$ cat src/rtl/uart_rx_fsm.sv
// UART receive sequencer: walks a frame bit by bit at the oversampling rate and
// issues the datapath enables and the one-cycle frame result pulses.
module uart_rx_fsm #(
    parameter int DATA_WIDTH = 8,
    parameter int PRESCALE_W = 6
) (
    input  logic                  CLK,
    input  logic                  RST,
    input  logic                  RX_IN,
    input  logic                  PAR_EN,
    input  logic [PRESCALE_W-1:0] Prescale,
    input  logic                  par_err,
    input  logic                  strt_glitch,
    input  logic                  stp_err,
    output logic [PRESCALE_W-1:0] edge_cnt,
    output logic [3:0]            bit_cnt,
    output logic                  edge_cnt_en,
    output logic                  dat_samp_en,
    output logic                  deser_en,
    output logic                  par_chk_en,
    output logic                  strt_chk_en,
    output logic                  stp_chk_en,
    output logic                  data_valid,
    output logic                  par_error,
    output logic                  frame_error
);

    // state   | meaning
    // IDLE    | line idle, waiting for a low sample
    // START   | start bit, glitch check on its last edge
    // DATA    | data bits 1..DATA_WIDTH, one deserialiser strobe per bit
    // PARITY  | parity bit, parity result latched on its last edge
    // STOP    | stop bit, stop result latched on its last edge
    // ERR_CHK | single cycle issuing the frame result pulses
    typedef enum logic [2:0] {
        IDLE,
        START,
        DATA,
        PARITY,
        STOP,
        ERR_CHK
    } state_t;

    state_t                state_q, state_d;
    logic [PRESCALE_W-1:0] edge_q, edge_d;
    logic [3:0]            bit_q, bit_d;
    logic [PRESCALE_W-1:0] pscale_q, pscale_d;
    logic                  par_err_q, par_err_d;
    logic                  stp_err_q, stp_err_d;

    logic [PRESCALE_W-1:0] pscale_sel;
    logic [PRESCALE_W-1:0] samp_edge;
    logic                  last_edge;
    logic                  counting;

    // Unsupported ratios fall back to the slowest-oversampling legal setting.
    assign pscale_sel = (Prescale == PRESCALE_W'(16) || Prescale == PRESCALE_W'(32))
                        ? Prescale : PRESCALE_W'(8);
    assign last_edge  = (edge_q == pscale_q - PRESCALE_W'(1));
    assign samp_edge  = (pscale_q >> 1) + PRESCALE_W'(2);
    assign counting   = (state_q == START) || (state_q == DATA) ||
                        (state_q == PARITY) || (state_q == STOP);

    always_ff @(posedge CLK) begin
        if (RST) begin
            state_q   <= IDLE;
            edge_q    <= '0;
            bit_q     <= '0;
            pscale_q  <= '0;
            par_err_q <= 1'b0;
            stp_err_q <= 1'b0;
        end else begin
            state_q   <= state_d;
            edge_q    <= edge_d;
            bit_q     <= bit_d;
            pscale_q  <= pscale_d;
            par_err_q <= par_err_d;
            stp_err_q <= stp_err_d;
        end
    end

    always_comb begin
        state_d   = state_q;
        edge_d    = edge_q;
        bit_d     = bit_q;
        pscale_d  = pscale_q;
        par_err_d = par_err_q;
        stp_err_d = stp_err_q;

        if (counting) begin
            if (last_edge) begin
                edge_d = '0;
                bit_d  = bit_q + 4'd1;
            end else begin
                edge_d = edge_q + PRESCALE_W'(1);
            end
        end

        case (state_q)
            IDLE: begin
                edge_d = '0;
                bit_d  = '0;
                if (!RX_IN) begin
                    state_d   = START;
                    pscale_d  = pscale_sel;
                    par_err_d = 1'b0;
                    stp_err_d = 1'b0;
                end
            end
            START: begin
                if (last_edge) begin
                    if (strt_glitch) begin
                        state_d = IDLE;
                        edge_d  = '0;
                        bit_d   = '0;
                    end else begin
                        state_d = DATA;
                    end
                end
            end
            DATA: begin
                if (last_edge && bit_q == 4'(DATA_WIDTH)) begin
                    state_d = PAR_EN ? PARITY : STOP;
                end
            end
            PARITY: begin
                if (last_edge) begin
                    par_err_d = par_err;
                    state_d   = STOP;
                end
            end
            STOP: begin
                if (last_edge) begin
                    stp_err_d = stp_err;
                    state_d   = ERR_CHK;
                    edge_d    = '0;
                    bit_d     = '0;
                end
            end
            ERR_CHK: begin
                edge_d = '0;
                bit_d  = '0;
                // A low line here is the start bit of the next frame.
                if (!RX_IN) begin
                    state_d   = START;
                    pscale_d  = pscale_sel;
                    par_err_d = 1'b0;
                    stp_err_d = 1'b0;
                end else begin
                    state_d = IDLE;
                end
            end
            default: begin
                state_d = IDLE;
                edge_d  = '0;
                bit_d   = '0;
            end
        endcase
    end

    always_comb begin
        edge_cnt    = edge_q;
        bit_cnt     = bit_q;
        edge_cnt_en = counting;
        dat_samp_en = counting;
        strt_chk_en = (state_q == START);
        deser_en    = (state_q == DATA) && (edge_q == samp_edge);
        par_chk_en  = (state_q == PARITY);
        stp_chk_en  = (state_q == STOP);
        data_valid  = (state_q == ERR_CHK) && !(par_err_q || stp_err_q);
        par_error   = (state_q == ERR_CHK) && par_err_q;
        frame_error = (state_q == ERR_CHK) && stp_err_q;
    end

endmodule

$ cat config.mk
export PLATFORM = ihp-sg13g2
export DESIGN_NAME = uart_rx_fsm
export DESIGN_NICKNAME = d
export VERILOG_FILES = /design/src/rtl/uart_rx_fsm.sv
export SDC_FILE = /design/constraint.sdc
export NUM_CORES = 1
export LEC_CHECK = 0
export BUFFER_PORTS_ARGS = -buffer_cell sg13g2_buf_2
export CORE_MARGIN = 22
export CORE_UTILIZATION = 29
export DETAILED_ROUTE_END_ITERATION = 10
export HOLD_SLACK_MARGIN = 0.03
export SETUP_SLACK_MARGIN = 0.2
export SLEW_MARGIN = 20
export SYNTH_ARGS = -nofsm -noshare
export SYNTH_HDL_FRONTEND = slang
export SYNTH_SLANG_ARGS = --single-unit
export TNS_END_PERCENT = 1
$ cat constraint.sdc
create_clock -name CLK -period 1.11 [get_ports CLK]
set_input_delay 0 -clock CLK [delete_from_list [all_inputs] [get_ports CLK]]
set_output_delay 0 -clock CLK [all_outputs]
set_load 0.05 [all_outputs]
Yosys cells after proc, flatten, opt, wreduce, memory -nomap -nowiden
Cells that the tools add are included.
Widths: inputs -> output; s select.
Cells by class
  bitwise gates (word level): 1
  equality and inequality tests: 16
  mux-type cells: 27
  add/sub/neg operators: 4
  reductions and logical operators: 20
Operator list (number)
  $mux 6: 6
  $mux 4: 5
  $mux 3: 6
  $pmux 3 s6: 1
  $pmux 6 s3: 1
  $eq 6x6->1: 2
  $pmux 4 s3: 1
  $ne 2x1->1 const B: 4
  $add 5x2->6 const B: 1
  $add 6x1->6 const B: 1
  $eq 3x2->1 const B: 2
  $eq 3x3->1 const B: 2
  $eq 6x5->1 const B: 1
  $eq 6x6->1 const B: 1
  $reduce_and 3->1: 2
  $sub 6x1->6 const B: 1
  $logic_and 1x1->1: 5
  $logic_or 1x1->1: 5
  $reduce_and 5->1: 1
  $add 4x1->4 const B: 1
  $eq 4x4->1 const B: 1
  $mux 1: 4
  $ne 2x2->1 const B: 2
  $pmux 1 s2: 2
  8 further kinds: 10
Storage, ports and cells
  bits of input ports: 13
  output and inout port bits: 19
  register bits after elaboration: 21

Longest topological paths before layout
Gate-level depths: netlist (run 1).
  depth in word-level cells: 8
  depth in mapped cells: 8
  gate-level depth less buffers: 6

Worst setup path before layout (run 1)
OpenSTA, ideal clock, no wires.
  kind: reg-to-reg
  start point: register state_q[1]
  end point: register bit_q[3], in the netlist bit_cnt[3]
  buffers on the path: 1
  slack: -0.283 ns
  cell stages (with the launch flop): 8
  required time: 0.991 ns
  data arrival time: 1.274 ns
  cells stage by stage: dfrbpq_1 > buf_8 > nor2_2 > xnor2_1 > and3_1 > nand3_1 > xnor2_1 > a21o_1
On the way
  cells in the longest elaborated chain, start to end: 8
  elaborated cells on any way between the ends: 13
Ends and longest elaborated chain
  start: declaration: RTL line 44  | state_t state_q, state_d;
  start signal: assignment: RTL line 73  | state_q <= state_d;
  $eq 3x1->1 or $eq 3x2->1 (tied branches): RTL line 61  | assign counting = (state_q == START) || (state_q == DATA) ||
  $logic_or 1x1->1 (2 in series): RTL line 61
  $logic_or 1x1->1 (*): RTL line 62  | (state_q == PARITY) || (state_q == STOP);
  net dat_samp_en: RTL line 18  | output logic dat_samp_en,
  $mux 4 (*): RTL line 90  | if (counting) begin
  $mux 4: RTL line 112  | if (strt_glitch) begin
  $mux 4: RTL line 111  | if (last_edge) begin
  $pmux 4 s3 (*): RTL line 99  | case (state_q)
  end signal: assignment: RTL line 75  | bit_q <= bit_d;
  end: declaration: RTL line 46  | logic [3:0] bit_q, bit_d;
The timed path passes the listed nets; every way through them passes the cells marked *.
A chain may end at the register's enable or synchronous reset.

Worst setup path in the final report (run 1)
  start point: register edge_q[5], in the netlist edge_cnt[5]
  end point: register bit_q[3], in the netlist bit_cnt[3]
On the way
  cells in the longest elaborated chain, start to end: 6
  elaborated cells on any way between the ends: 7
Ends and longest elaborated chain
  start: declaration: RTL line 45  | logic [PRESCALE_W-1:0] edge_q, edge_d;
  start signal: assignment: RTL line 74  | edge_q <= edge_d;
  $eq 6x6->1 (*): RTL line 59  | assign last_edge = (edge_q == pscale_q - PRESCALE_W'(1));
  $mux 4: RTL line 91  | if (last_edge) begin
  $mux 4: RTL line 90
  $mux 4: RTL line 112
  $mux 4: RTL line 111
  $pmux 4 s3 (*): RTL line 99
Mark *: on every way between the ends. The rest lies on a longest branch, timed or not.

==> flow_summary.toml, run 1 <==
[drt]
route.metal4.wl_um = 48
total_vias_in_the_final_route = 1167
detailedRoute.firstPassIterationCount = 4
drtAntennaViolNets = 0
routed_length_per_instance_um = 20.9
metal3_wirelength_um = 1980
wl_metal2_um = 2850
route.final.wire_length_um = 4880
route.detailed.drc = 0
detail_route.iter0.violations = 39
drt-vias-per-instance = 5.01

[clocking]
clockBufferDepth = 2
clkSinkCount = 18
numCtsBuffers = 5
cts.clk_slew.worst_paths_ns = 0.04
cts_root_buf = "sg13g2_buf_4"
cts_htree_levels = 2
clock_tree_from_tritoncts = "built"
clk-insertion-delay-late_ns = 0.19

[synth]
synthesis.area_um2 = 2210
ys_ff_latch = 18
post_synthesis_cell_count = 153
yosysSeqAreaShare = 0.398
synthTopCellsByCount = "18 x sg13g2_dfrbpq_1, 18 x sg13g2_nor2_1, 14 x sg13g2_a21oi_1, 10 x sg13g2_inv_1, 8 x sg13g2_and2_1"
synthFlopType = "sg13g2_dfrbpq_1"
synth.area.top_cells = "sg13g2_dfrbpq_1 40%, sg13g2_nor2_1 5.9%, sg13g2_a21oi_1 5.7%, sg13g2_xnor2_1 4.6%, sg13g2_xor2_1 3.9%"
synthesis.yosys.warnings = 1
synth_top_cell_area_share = 0.398
syn_area_per_cell_um2 = 14.5
synth.distinct_cells = 31
netlist.top_cell.by_area = "sg13g2_dfrbpq_1"

[sta]
max_fanout_violation_count = 0
clock_skew_ns = 0.00588
final.period_utilization = 1.03
slew_violations = 0
setup_violating_endpoint_count_in_the_final_report = 8
timing.final.crit_period_ns = 1.15
hold_viol = 0
worst_pin_slew_ns = 0.162
max_freq_ghz = 0.873
timing.final.ws_setup_ns = -0.0358
fin_hold_ws_ns = 0.0319
slew-limit-headroom = 0.935
setup_repair_after_global_routing_missed_its_margin = "yes"

[layout]
final_nets = 246
multi_input_gate_area_in_the_final_layout_um2 = 1200
antenna_cells = 0
synthesis_to_layout_area_growth_pct = 35.2
layout.area.seq_um2 = 891
finalCoreUtilization = 0.414
fillerInstances = 480
fraction_of_layout_instances_using_a_drive_strength_above_1 = 0.249

[grt]
grt-ovfl-total = 0
grt_pass1_wl_um = 7460
grt_antenna_before_repair = 0
gr-usage-all-layers = 0.0394
number_of_global_route_vias_before_repair = 1215
grt_start_max_net_pins = 9

[place]
finalWeightedCongestion = 0.493
io_buffer_count = 31
post-dp-hpwl_um = 3890

[status]
failed_checks = "setup timing"
run_status = "finished, violations left"

[power]
vdd.ir_drop.worst_v = 0.0154
leakagePower_uw = 0.274
power_density_nw_per_um2 = 703

[floorplanning]
placementRows = 22
start_util = 0.306
die_span_in_y_um = 131
n_tap_cell = 0
width_of_the_chip_um = 131
floorplan.core_area_um2 = 7220
fp.dieArea_um2 = 17300
boundary_pin_count = 32

[worst_setup_path]
path_class = "reg2reg"
timing.critical_path.arrival_ns = 1.22
worst_ep_required_time_ns = 1.19
worstPathMaxFanout = 8
timing.critical_path.from_type = "register"
setup.worst_path.end_class = "register"

[flow_run]
maxCapViolations = 0

[min_path]
hold_path.class = "in2reg"
metal layers:
| metal | global-route usage | vias up | share of wire |
|---|---|---|---|
| Metal3 | 0.0603 | 16 | 0.41 |
| Metal2 | 0.103 | 485 | 0.58 |
| Metal1 | - | 666 | - |
| Metal5 | 0 | - | 0 |
| Metal4 | 0 | 0 | 0.0098 |
through the flow:
| stage | setup slack, ns | std cells | area [um^2] | total power (uW) | setup TNS [ns] |
|---|---|---|---|---|---|
| final | -0.0358 | 233 | 2990 | 2100 | -0.160 |
| after global routing | -0.123 | 233 | 2990 | 2210 | -1.07 |
| after CTS | -0.0398 | 232 | 2940 | 2080 | -0.160 |
| after detailed placement | -0.0594 | 220 | 2720 | 1700 | -0.241 |
| after global placement | -0.0316 | 220 | 2720 | 1690 | -0.0754 |
| after floorplan | -0.283 | 170 | 2340 | 1510 | -1.77 |
cell type report:
| class | instances | share of cell area |
|---|---|---|
| multi-input combinational | 116 | 0.400 |
| sequential | 18 | 0.298 |
| timing repair buffer | 64 | 0.213 |
| tie | 18 | 0.0436 |
| clock buffer | 5 | 0.0242 |
| inverter | 10 | 0.0182 |
| clock inverter | 2 | 0.00364 |
cell usage in the layout, fill, tap and decap left out, drive strengths merged:
cell type     n
dfrbpq       18
nor2b         7
nor4          5
or4           2
xor2          6
nand3         6
inv          12
or3           2
nand2b        9
and3          1
buf          66
and2          8
a221oi        1
or2           2
o21ai         7
nand4         1
nand3b        5
a21oi        14
mux2          1
xnor2         7
tiehi        18
a21o          2
nor3          4
dlygate4sd3   3
nor2         19
nand2         7
final timing paths:
path	start	endpoint	slack (ns)	cells after the start
setup / recovery	edge_cnt[5]	bit_cnt[3]	-0.04	7
hold / removal	Prescale[5]	pscale_q[4]	0.03	4
setup reg to reg	edge_cnt[5]	bit_cnt[3]	-0.04	7
hold reg to reg	par_err_q	par_err_q	0.32	2
cell families (layout without fill, tap and decap cells):
logic type / after synthesis / after routing / synth area share
buf+inv: 18 / 81 / 0.0697
flops: 18 / 18 / 0.398
other cells: 1 / 18 / 0.00328
compound gates: 24 / 24 / 0.104
xor+xnor: 13 / 13 / 0.0852
mux: 1 / 1 / 0.00820
simple gates: 78 / 78 / 0.331
power by group:
part / switching [uW] / total [uW] / internal (uW)
Combinational: 457 / 779 / 322
Clock: 161 / 332 / 171
Sequential: 37.8 / 993 / 955
sequential cells by signal, summed over array words and instances, names as in the netlist:
register and cells:
par_err_q 1, stp_err_q 1, bit_cnt 4, state_q 3, pscale_q 3, edge_cnt 6
worst max-delay path, cell delays in order (launching register included):
cell,delay (ns)
sg13g2_dfrbpq_2,0.20
sg13g2_xor2_1,0.13
sg13g2_a21oi_1,0.05
sg13g2_a221oi_1,0.18
sg13g2_buf_4,0.17
sg13g2_nand3_1,0.09
sg13g2_xnor2_1,0.11
sg13g2_a21o_1,0.11
timing repair:
item                                   in CTS  in global routing
hold buffers                                3                  0
gates resized for setup                    16                 10
endpoints found under the hold margin       3                  0
pin swaps                                  10                  5
setup endpoints to repair                  27                 27
setup buffers                               2                  1
Note: power is estimated with default switching activity, not from simulation.
==> run 2, diff against run 1 <==
--- a/config.mk
+++ b/config.mk
@@ -10,9 +10,9 @@
 export CORE_UTILIZATION = 29
 export DETAILED_ROUTE_END_ITERATION = 10
 export HOLD_SLACK_MARGIN = 0.03
+export MAX_ROUTING_LAYER = Metal4
 export SETUP_SLACK_MARGIN = 0.2
 export SLEW_MARGIN = 20
 export SYNTH_ARGS = -nofsm -noshare
 export SYNTH_HDL_FRONTEND = slang
 export SYNTH_SLANG_ARGS = --single-unit
-export TNS_END_PERCENT = 1
==> flow_summary.toml, run 2 (synthesized netlist as in run 1, its figures left out) <==
[status]
run_status = "finished, violations left"
failed_checks = "setup timing"

[worst_setup_path]
critical-path-slowest-cell = "sg13g2_dfrbpq_2"
timing.critical_path.slowest_cell_delay_ns = 0.19
setup.worst_path.end_class = "register"
worst_ep_required_time_ns = 1.19
path_class = "reg2reg"
timing.critical_path.from_type = "register"
timing.critical_path.arrival_ns = 1.21
critical_path.cell_chain = "nor2b_2 -> nand3b_1 -> a221oi_1 -> buf_2 -> buf_8 -> a21oi_2 -> nor4_2 -> a21o_1"
worstPathMaxFanout = 5

[place]
finalWeightedCongestion = 0.609
place_inst = 215
post-dp-hpwl_um = 3870
io_buffer_count = 31
dpl-instance-area_um2 = 2760

[power]
power_density_nw_per_um2 = 721
vdd.ir_drop.worst_v = 0.00726
leakagePower_uw = 0.266

[layout]
finalCoreUtilization = 0.465
largest_reg_flops = 6
antenna_cells = 0
fraction_of_layout_instances_using_a_drive_strength_above_1 = 0.359
layout.cells.most_common_list = "32 x sg13g2_buf_2, 25 x sg13g2_buf_1, 18 x sg13g2_tiehi"
final_nets = 257
final_common_cell = "sg13g2_buf_2"
post_layout_nonfiller_instances = 245
layout.area.seq_um2 = 902
synthesis_to_layout_area_growth_pct = 51.7
multi_input_gate_area_in_the_final_layout_um2 = 1280
fillerInstances = 437
post-route-cell-area_um2 = 3360

[sta]
timing.final.ws_setup_ns = -0.0207
hold_viol = 0
slew-limit-headroom = 0.944
slew_violations = 0
setup_repair_after_global_routing_missed_its_margin = "yes"
max_freq_ghz = 0.884
setup_violating_endpoint_count_in_the_final_report = 3
worst_pin_slew_ns = 0.141
timing.final.crit_period_ns = 1.13
max_fanout_violation_count = 0
final.period_utilization = 1.02
clock_skew_ns = 0.00743

[drt]
route.detailed.drc = 0
drtAntennaViolNets = 0
detailedRoute.firstPassIterationCount = 4
route.final.wire_length_um = 5140
metal3_wirelength_um = 2170
detail_route.iter0.violations = 39
wl_metal2_um = 2910
drt-vias-per-instance = 5.11
route.metal4.wl_um = 60
top_layer_used = "Metal4"
total_vias_in_the_final_route = 1251
routed_length_per_instance_um = 21.0

[clocking]
clk-insertion-delay-late_ns = 0.19
cts_root_buf = "sg13g2_buf_4"
clock_tree_from_tritoncts = "built"
cts.clk_slew.worst_paths_ns = 0.05
clockBufferDepth = 2
clkSinkCount = 18
cts_htree_levels = 2
numCtsBuffers = 5

[floorplanning]
boundary_pin_count = 32
start_util = 0.306
width_of_the_chip_um = 131
placementRows = 22
fp.dieArea_um2 = 17300
die_span_in_y_um = 131
floorplan.core_area_um2 = 7220
n_tap_cell = 0

[grt]
grt-ovfl-total = 0
grt_antenna_before_repair = 0
number_of_global_route_vias_before_repair = 1263
grt_start_max_net_pins = 8
grt_pass1_wl_um = 7880
gr-usage-all-layers = 0.0571

[flow_run]
maxCapViolations = 0

[min_path]
hold_path.class = "in2reg"
==> run 2: layer usage <==
metal   up-vias  track usage
Metal1      687            -
Metal2      550        0.103
Metal3       14       0.0656
Metal4        0            0
Metal5        -            -
==> run 2: worst paths after layout <==
check	start	to	slack, ns	cells past startpoint
setup / recovery	pscale_q[4]	state_q[1]	-0.02	8
hold / removal	Prescale[5]	pscale_q[4]	0.05	4
setup reg to reg	pscale_q[4]	state_q[1]	-0.02	8
hold reg to reg	par_err_q	par_err_q	0.33	2
==> run 2: repair_timing <==
action | CTS | global route
pin swaps | 8 | 7
setup buffers | 11 | 8
gates resized for setup | 31 | 26
hold endpoints to repair | 3 | 0
endpoints found under the setup margin | 27 | 27
hold buffers | 3 | 0
==> run 2: power by group <==
group | switching, uW | internal (uW)
clock | 157 | 181
sequential | 41.3 | 962
combinational | 534 | 546
==> run 2: final cells by class <==
type                    count  share of cell area
clock buffers               6              0.0238
repair buffers             75               0.269
clock inverters             2             0.00324
inverters                  10              0.0162
tie cells                  18              0.0389
multi-input cells         116               0.380
flip-flops and latches     18               0.269
==> run 2: stage by stage <==
step	total power [uW]	setup TNS, ns	hold WS, ns	worst slack (ns)
global route	2530	-0.464	0.0383	-0.0792
finish	2420	-0.0372	0.0459	-0.0207
detailed placement	1710	-0.224	0.182	-0.0641
global placement	1710	-0.0909	0.185	-0.0273
floorplan	1550	-0.867	0.121	-0.283
CTS	2160	-0.0370	0.0378	-0.0140
==> run 2: worst max-delay path, delay by kind of cell (launching register included) <==
kind                   cells  cell delay (ns)
AO/OA/AOI/OAI              3             0.30
buffers and inverters      2             0.23
flip-flops                 1             0.19
AND/OR/NAND/NOR            3             0.30
==> run 3, diff against run 2 <==
--- a/config.mk
+++ b/config.mk
@@ -5,10 +5,10 @@
 export SDC_FILE = /design/constraint.sdc
 export NUM_CORES = 1
 export LEC_CHECK = 0
-export BUFFER_PORTS_ARGS = -buffer_cell sg13g2_buf_2
-export CORE_MARGIN = 22
+export ABC_AREA = 1
 export CORE_UTILIZATION = 29
 export DETAILED_ROUTE_END_ITERATION = 10
+export DONT_BUFFER_PORTS = 1
 export HOLD_SLACK_MARGIN = 0.03
 export MAX_ROUTING_LAYER = Metal4
 export SETUP_SLACK_MARGIN = 0.2
==> flow_summary.toml, run 3 <==
[clocking]
cts_root_buf = "sg13g2_buf_4"
numCtsBuffers = 5
cts.clk_slew.worst_paths_ns = 0.05
clock_tree_from_tritoncts = "built"
clockBufferDepth = 2
clk-insertion-delay-late_ns = 0.19
cts_htree_levels = 2
clkSinkCount = 18

[worst_setup_path]
critical-path-slowest-cell = "sg13g2_dfrbpq_2"
worst_reg_to_reg_path_cell_count = 10
worstReg2RegEnd = "state_q[1]"
worst_ep_required_time_ns = 1.19
regToRegSetupSlack_ns = -0.07
timing.critical_path.slowest_cell_delay_ns = 0.21
setup.worst_path.end_class = "register"
path_class = "reg2reg"
critPathTopFamily = "simple AND/OR/NAND/NOR gates"
worst-path-stages = 10
worstPathMaxFanout = 5
critical_path.cell_chain = "xnor2_1 -> nor2_2 -> nor2b_2 -> nand2_2 -> nand2_2 -> nand2_2 -> nor2_2 -> nand2_2 -> nand2_1 -> nor2b_2"
rr_startpoint = "pscale_q[3]"
cell_repeated_most_along_the_worst_path = "sg13g2_nand2_2"
cp_num_buf_inv = 0
timing.critical_path.arrival_ns = 1.26
timing.critical_path.from_type = "register"

[power]
power_frac_seq = 0.386
comb_power_share = 0.490
vdd.ir_drop.worst_v = 0.00580
power.share.clock = 0.124
leakagePower_uw = 0.258
p_total_uw = 2770
internal_power_uw = 1760
power_density_nw_per_um2 = 839
power_switching_share = 0.364
net-switching-power_uw = 1010

[sta]
max_freq_ghz = 0.849
slew-limit-headroom = 0.880
slew_violations = 0
max_fanout_violation_count = 0
totalNegativeSetupSlack_ns = -0.345
worst_pin_slew_ns = 0.302
hold_viol = 6
final.period_utilization = 1.06
setup_violating_endpoint_count_in_the_final_report = 8
timing.final.ws_setup_ns = -0.0685
timing.final.crit_period_ns = 1.18
setup_repair_after_global_routing_missed_its_margin = "yes"
clock_skew_ns = 0.00544
fin_hold_ws_ns = -0.148

[grt]
grt-ovfl-total = 0
grt.busiest_layer = "Metal2"
groute.layer.metal4.usage = 0
global_route.usage.metal3 = 0.0694
grt_antenna_before_repair = 0
grt_pass1_wl_um = 7700
grt_start_max_net_pins = 8
number_of_global_route_vias_before_repair = 1255
gr-usage-all-layers = 0.0673
global_route.usage.metal2 = 0.132

[synth]
synthesis.area_um2 = 2180
synthesis.yosys.warnings = 1
synth.distinct_cells = 25
synthFlopType = "sg13g2_dfrbpq_1"
ys_ff_latch = 18
yosys.cell_count.top_type = "sg13g2_nand2_1"
netlist.top_cell.by_area = "sg13g2_dfrbpq_1"
syn_area_per_cell_um2 = 12.9
yosysSeqAreaShare = 0.405
post_synthesis_cell_count = 169
synth_top_cell_area_share = 0.405
synth.area.top_cells = "sg13g2_dfrbpq_1 41%, sg13g2_nand2_1 8.7%, sg13g2_nand3_1 7.1%, sg13g2_inv_1 6.3%, sg13g2_nor2_1 5.7%"
synthTopCellsByCount = "26 x sg13g2_nand2_1, 25 x sg13g2_inv_1, 18 x sg13g2_dfrbpq_1, 17 x sg13g2_nand3_1, 17 x sg13g2_nor2_1"

[floorplanning]
n_tap_cell = 0
fp.dieArea_um2 = 14800
placementRows = 22
boundary_pin_count = 32
start_util = 0.304
die_span_in_y_um = 122
floorplan.core_area_um2 = 7150
width_of_the_chip_um = 122

[min_path]
worst_hold_depth = 1
hold_path.class = "in2reg"
holdCritStartpoint = "RST"
whs_endpoint = "state_q[0]"

[place]
io_buffer_count = 0
dpl-instance-area_um2 = 2700
finalWeightedCongestion = 0.566
post-dp-hpwl_um = 3870

[drt]
drt-vias-per-instance = 5.09
detailedRoute.firstPassIterationCount = 4
total_vias_in_the_final_route = 1350
routed_length_per_instance_um = 19.7
drtAntennaViolNets = 0
route.detailed.drc = 0
detail_route.iter0.violations = 66
route.final.wire_length_um = 5230

[status]
run_status = "finished, violations left"
failed_checks = "hold timing, setup timing"

[layout]
largest_reg_flops = 6
synthesis_to_layout_area_growth_pct = 52.0
layout.cells.most_common_list = "47 x sg13g2_buf_1, 24 x sg13g2_nand2_1, 18 x sg13g2_inv_1, 18 x sg13g2_tiehi, 17 x sg13g2_nand3_1"
antenna_cells = 0
fillerInstances = 448
fraction_of_layout_instances_using_a_drive_strength_above_1 = 0.317
post-route-cell-area_um2 = 3310
final_nets = 278
final_common_cell = "sg13g2_buf_1"
finalCoreUtilization = 0.463

[flow_run]
maxCapViolations = 0
run 3: timing repair:
item,CTS,global route
endpoints found under the setup margin,25,27
hold buffers,1,3
gates cloned,0,0
resized for setup,39,18
endpoints found under the hold margin,8,11
pin swaps,7,14
setup buffers,12,15
run 3: power groups by stage:
stage | Sequential [uW] | Clock, uW | Combinational, uW
after floorplan | 1100 | 0 | 722
after global placement | 1070 | 0 | 1010
after detailed placement | 1070 | 0 | 1020
after CTS | 1060 | 361 | 1180
after global routing | 1070 | 389 | 1470
final | 1070 | 345 | 1360
run 3: per-layer routing:
layer	vias to the layer above	share of wire	wire (um)
Metal1	742	-	-
Metal5	-	0	0
Metal2	580	0.61	3170
Metal4	0	0.029	154
Metal3	28	0.36	1910
run 3: final cells by class:
class                           count  area [um^2]  area share
Sequential cell                    18          904       0.273
Clock inverter                      2         10.9     0.00329
Multi-Input combinational cell    123         1250       0.378
Inverter                           26          181      0.0549
Timing Repair Buffer               73          757       0.229
Clock buffer                        5         72.6      0.0219
Tie cell                           18          131      0.0395
run 3: worst max-delay path by stage:
stage                start    endpoint  slack (ns)
2_1_floorplan  edge_cnt[0]  state_q[2]       -0.09
3_3_place_gp   pscale_q[3]  state_q[2]       -0.05
3_5_place_dp   pscale_q[3]  state_q[2]       -0.08
4_1_cts        edge_cnt[2]  state_q[1]       -0.06
5_1_grt        edge_cnt[2]  bit_cnt[3]       -0.18
6_report       pscale_q[3]  state_q[1]       -0.07
run 3: per-stage QoR:
stage,setup slack [ns],std cells
5_1_grt,-0.179,265
3_5_place_dp,-0.0756,227
3_3_place_gp,-0.0537,227
2_1_floorplan,-0.0895,186
6_report,-0.0685,265
4_1_cts,-0.0560,247
run 3: logic make-up (layout without fill, tap and decap cells):
group | after synthesis | count (layout) | synth area share
and+or+nand+nor | 88 | 88 | 0.351
buffers and inverters | 27 | 106 | 0.0692
xor gates and xnor gates | 8 | 8 | 0.0534
other | 1 | 18 | 0.00334
AOI/OAI and AO/OA | 27 | 27 | 0.118
DFF | 18 | 18 | 0.405
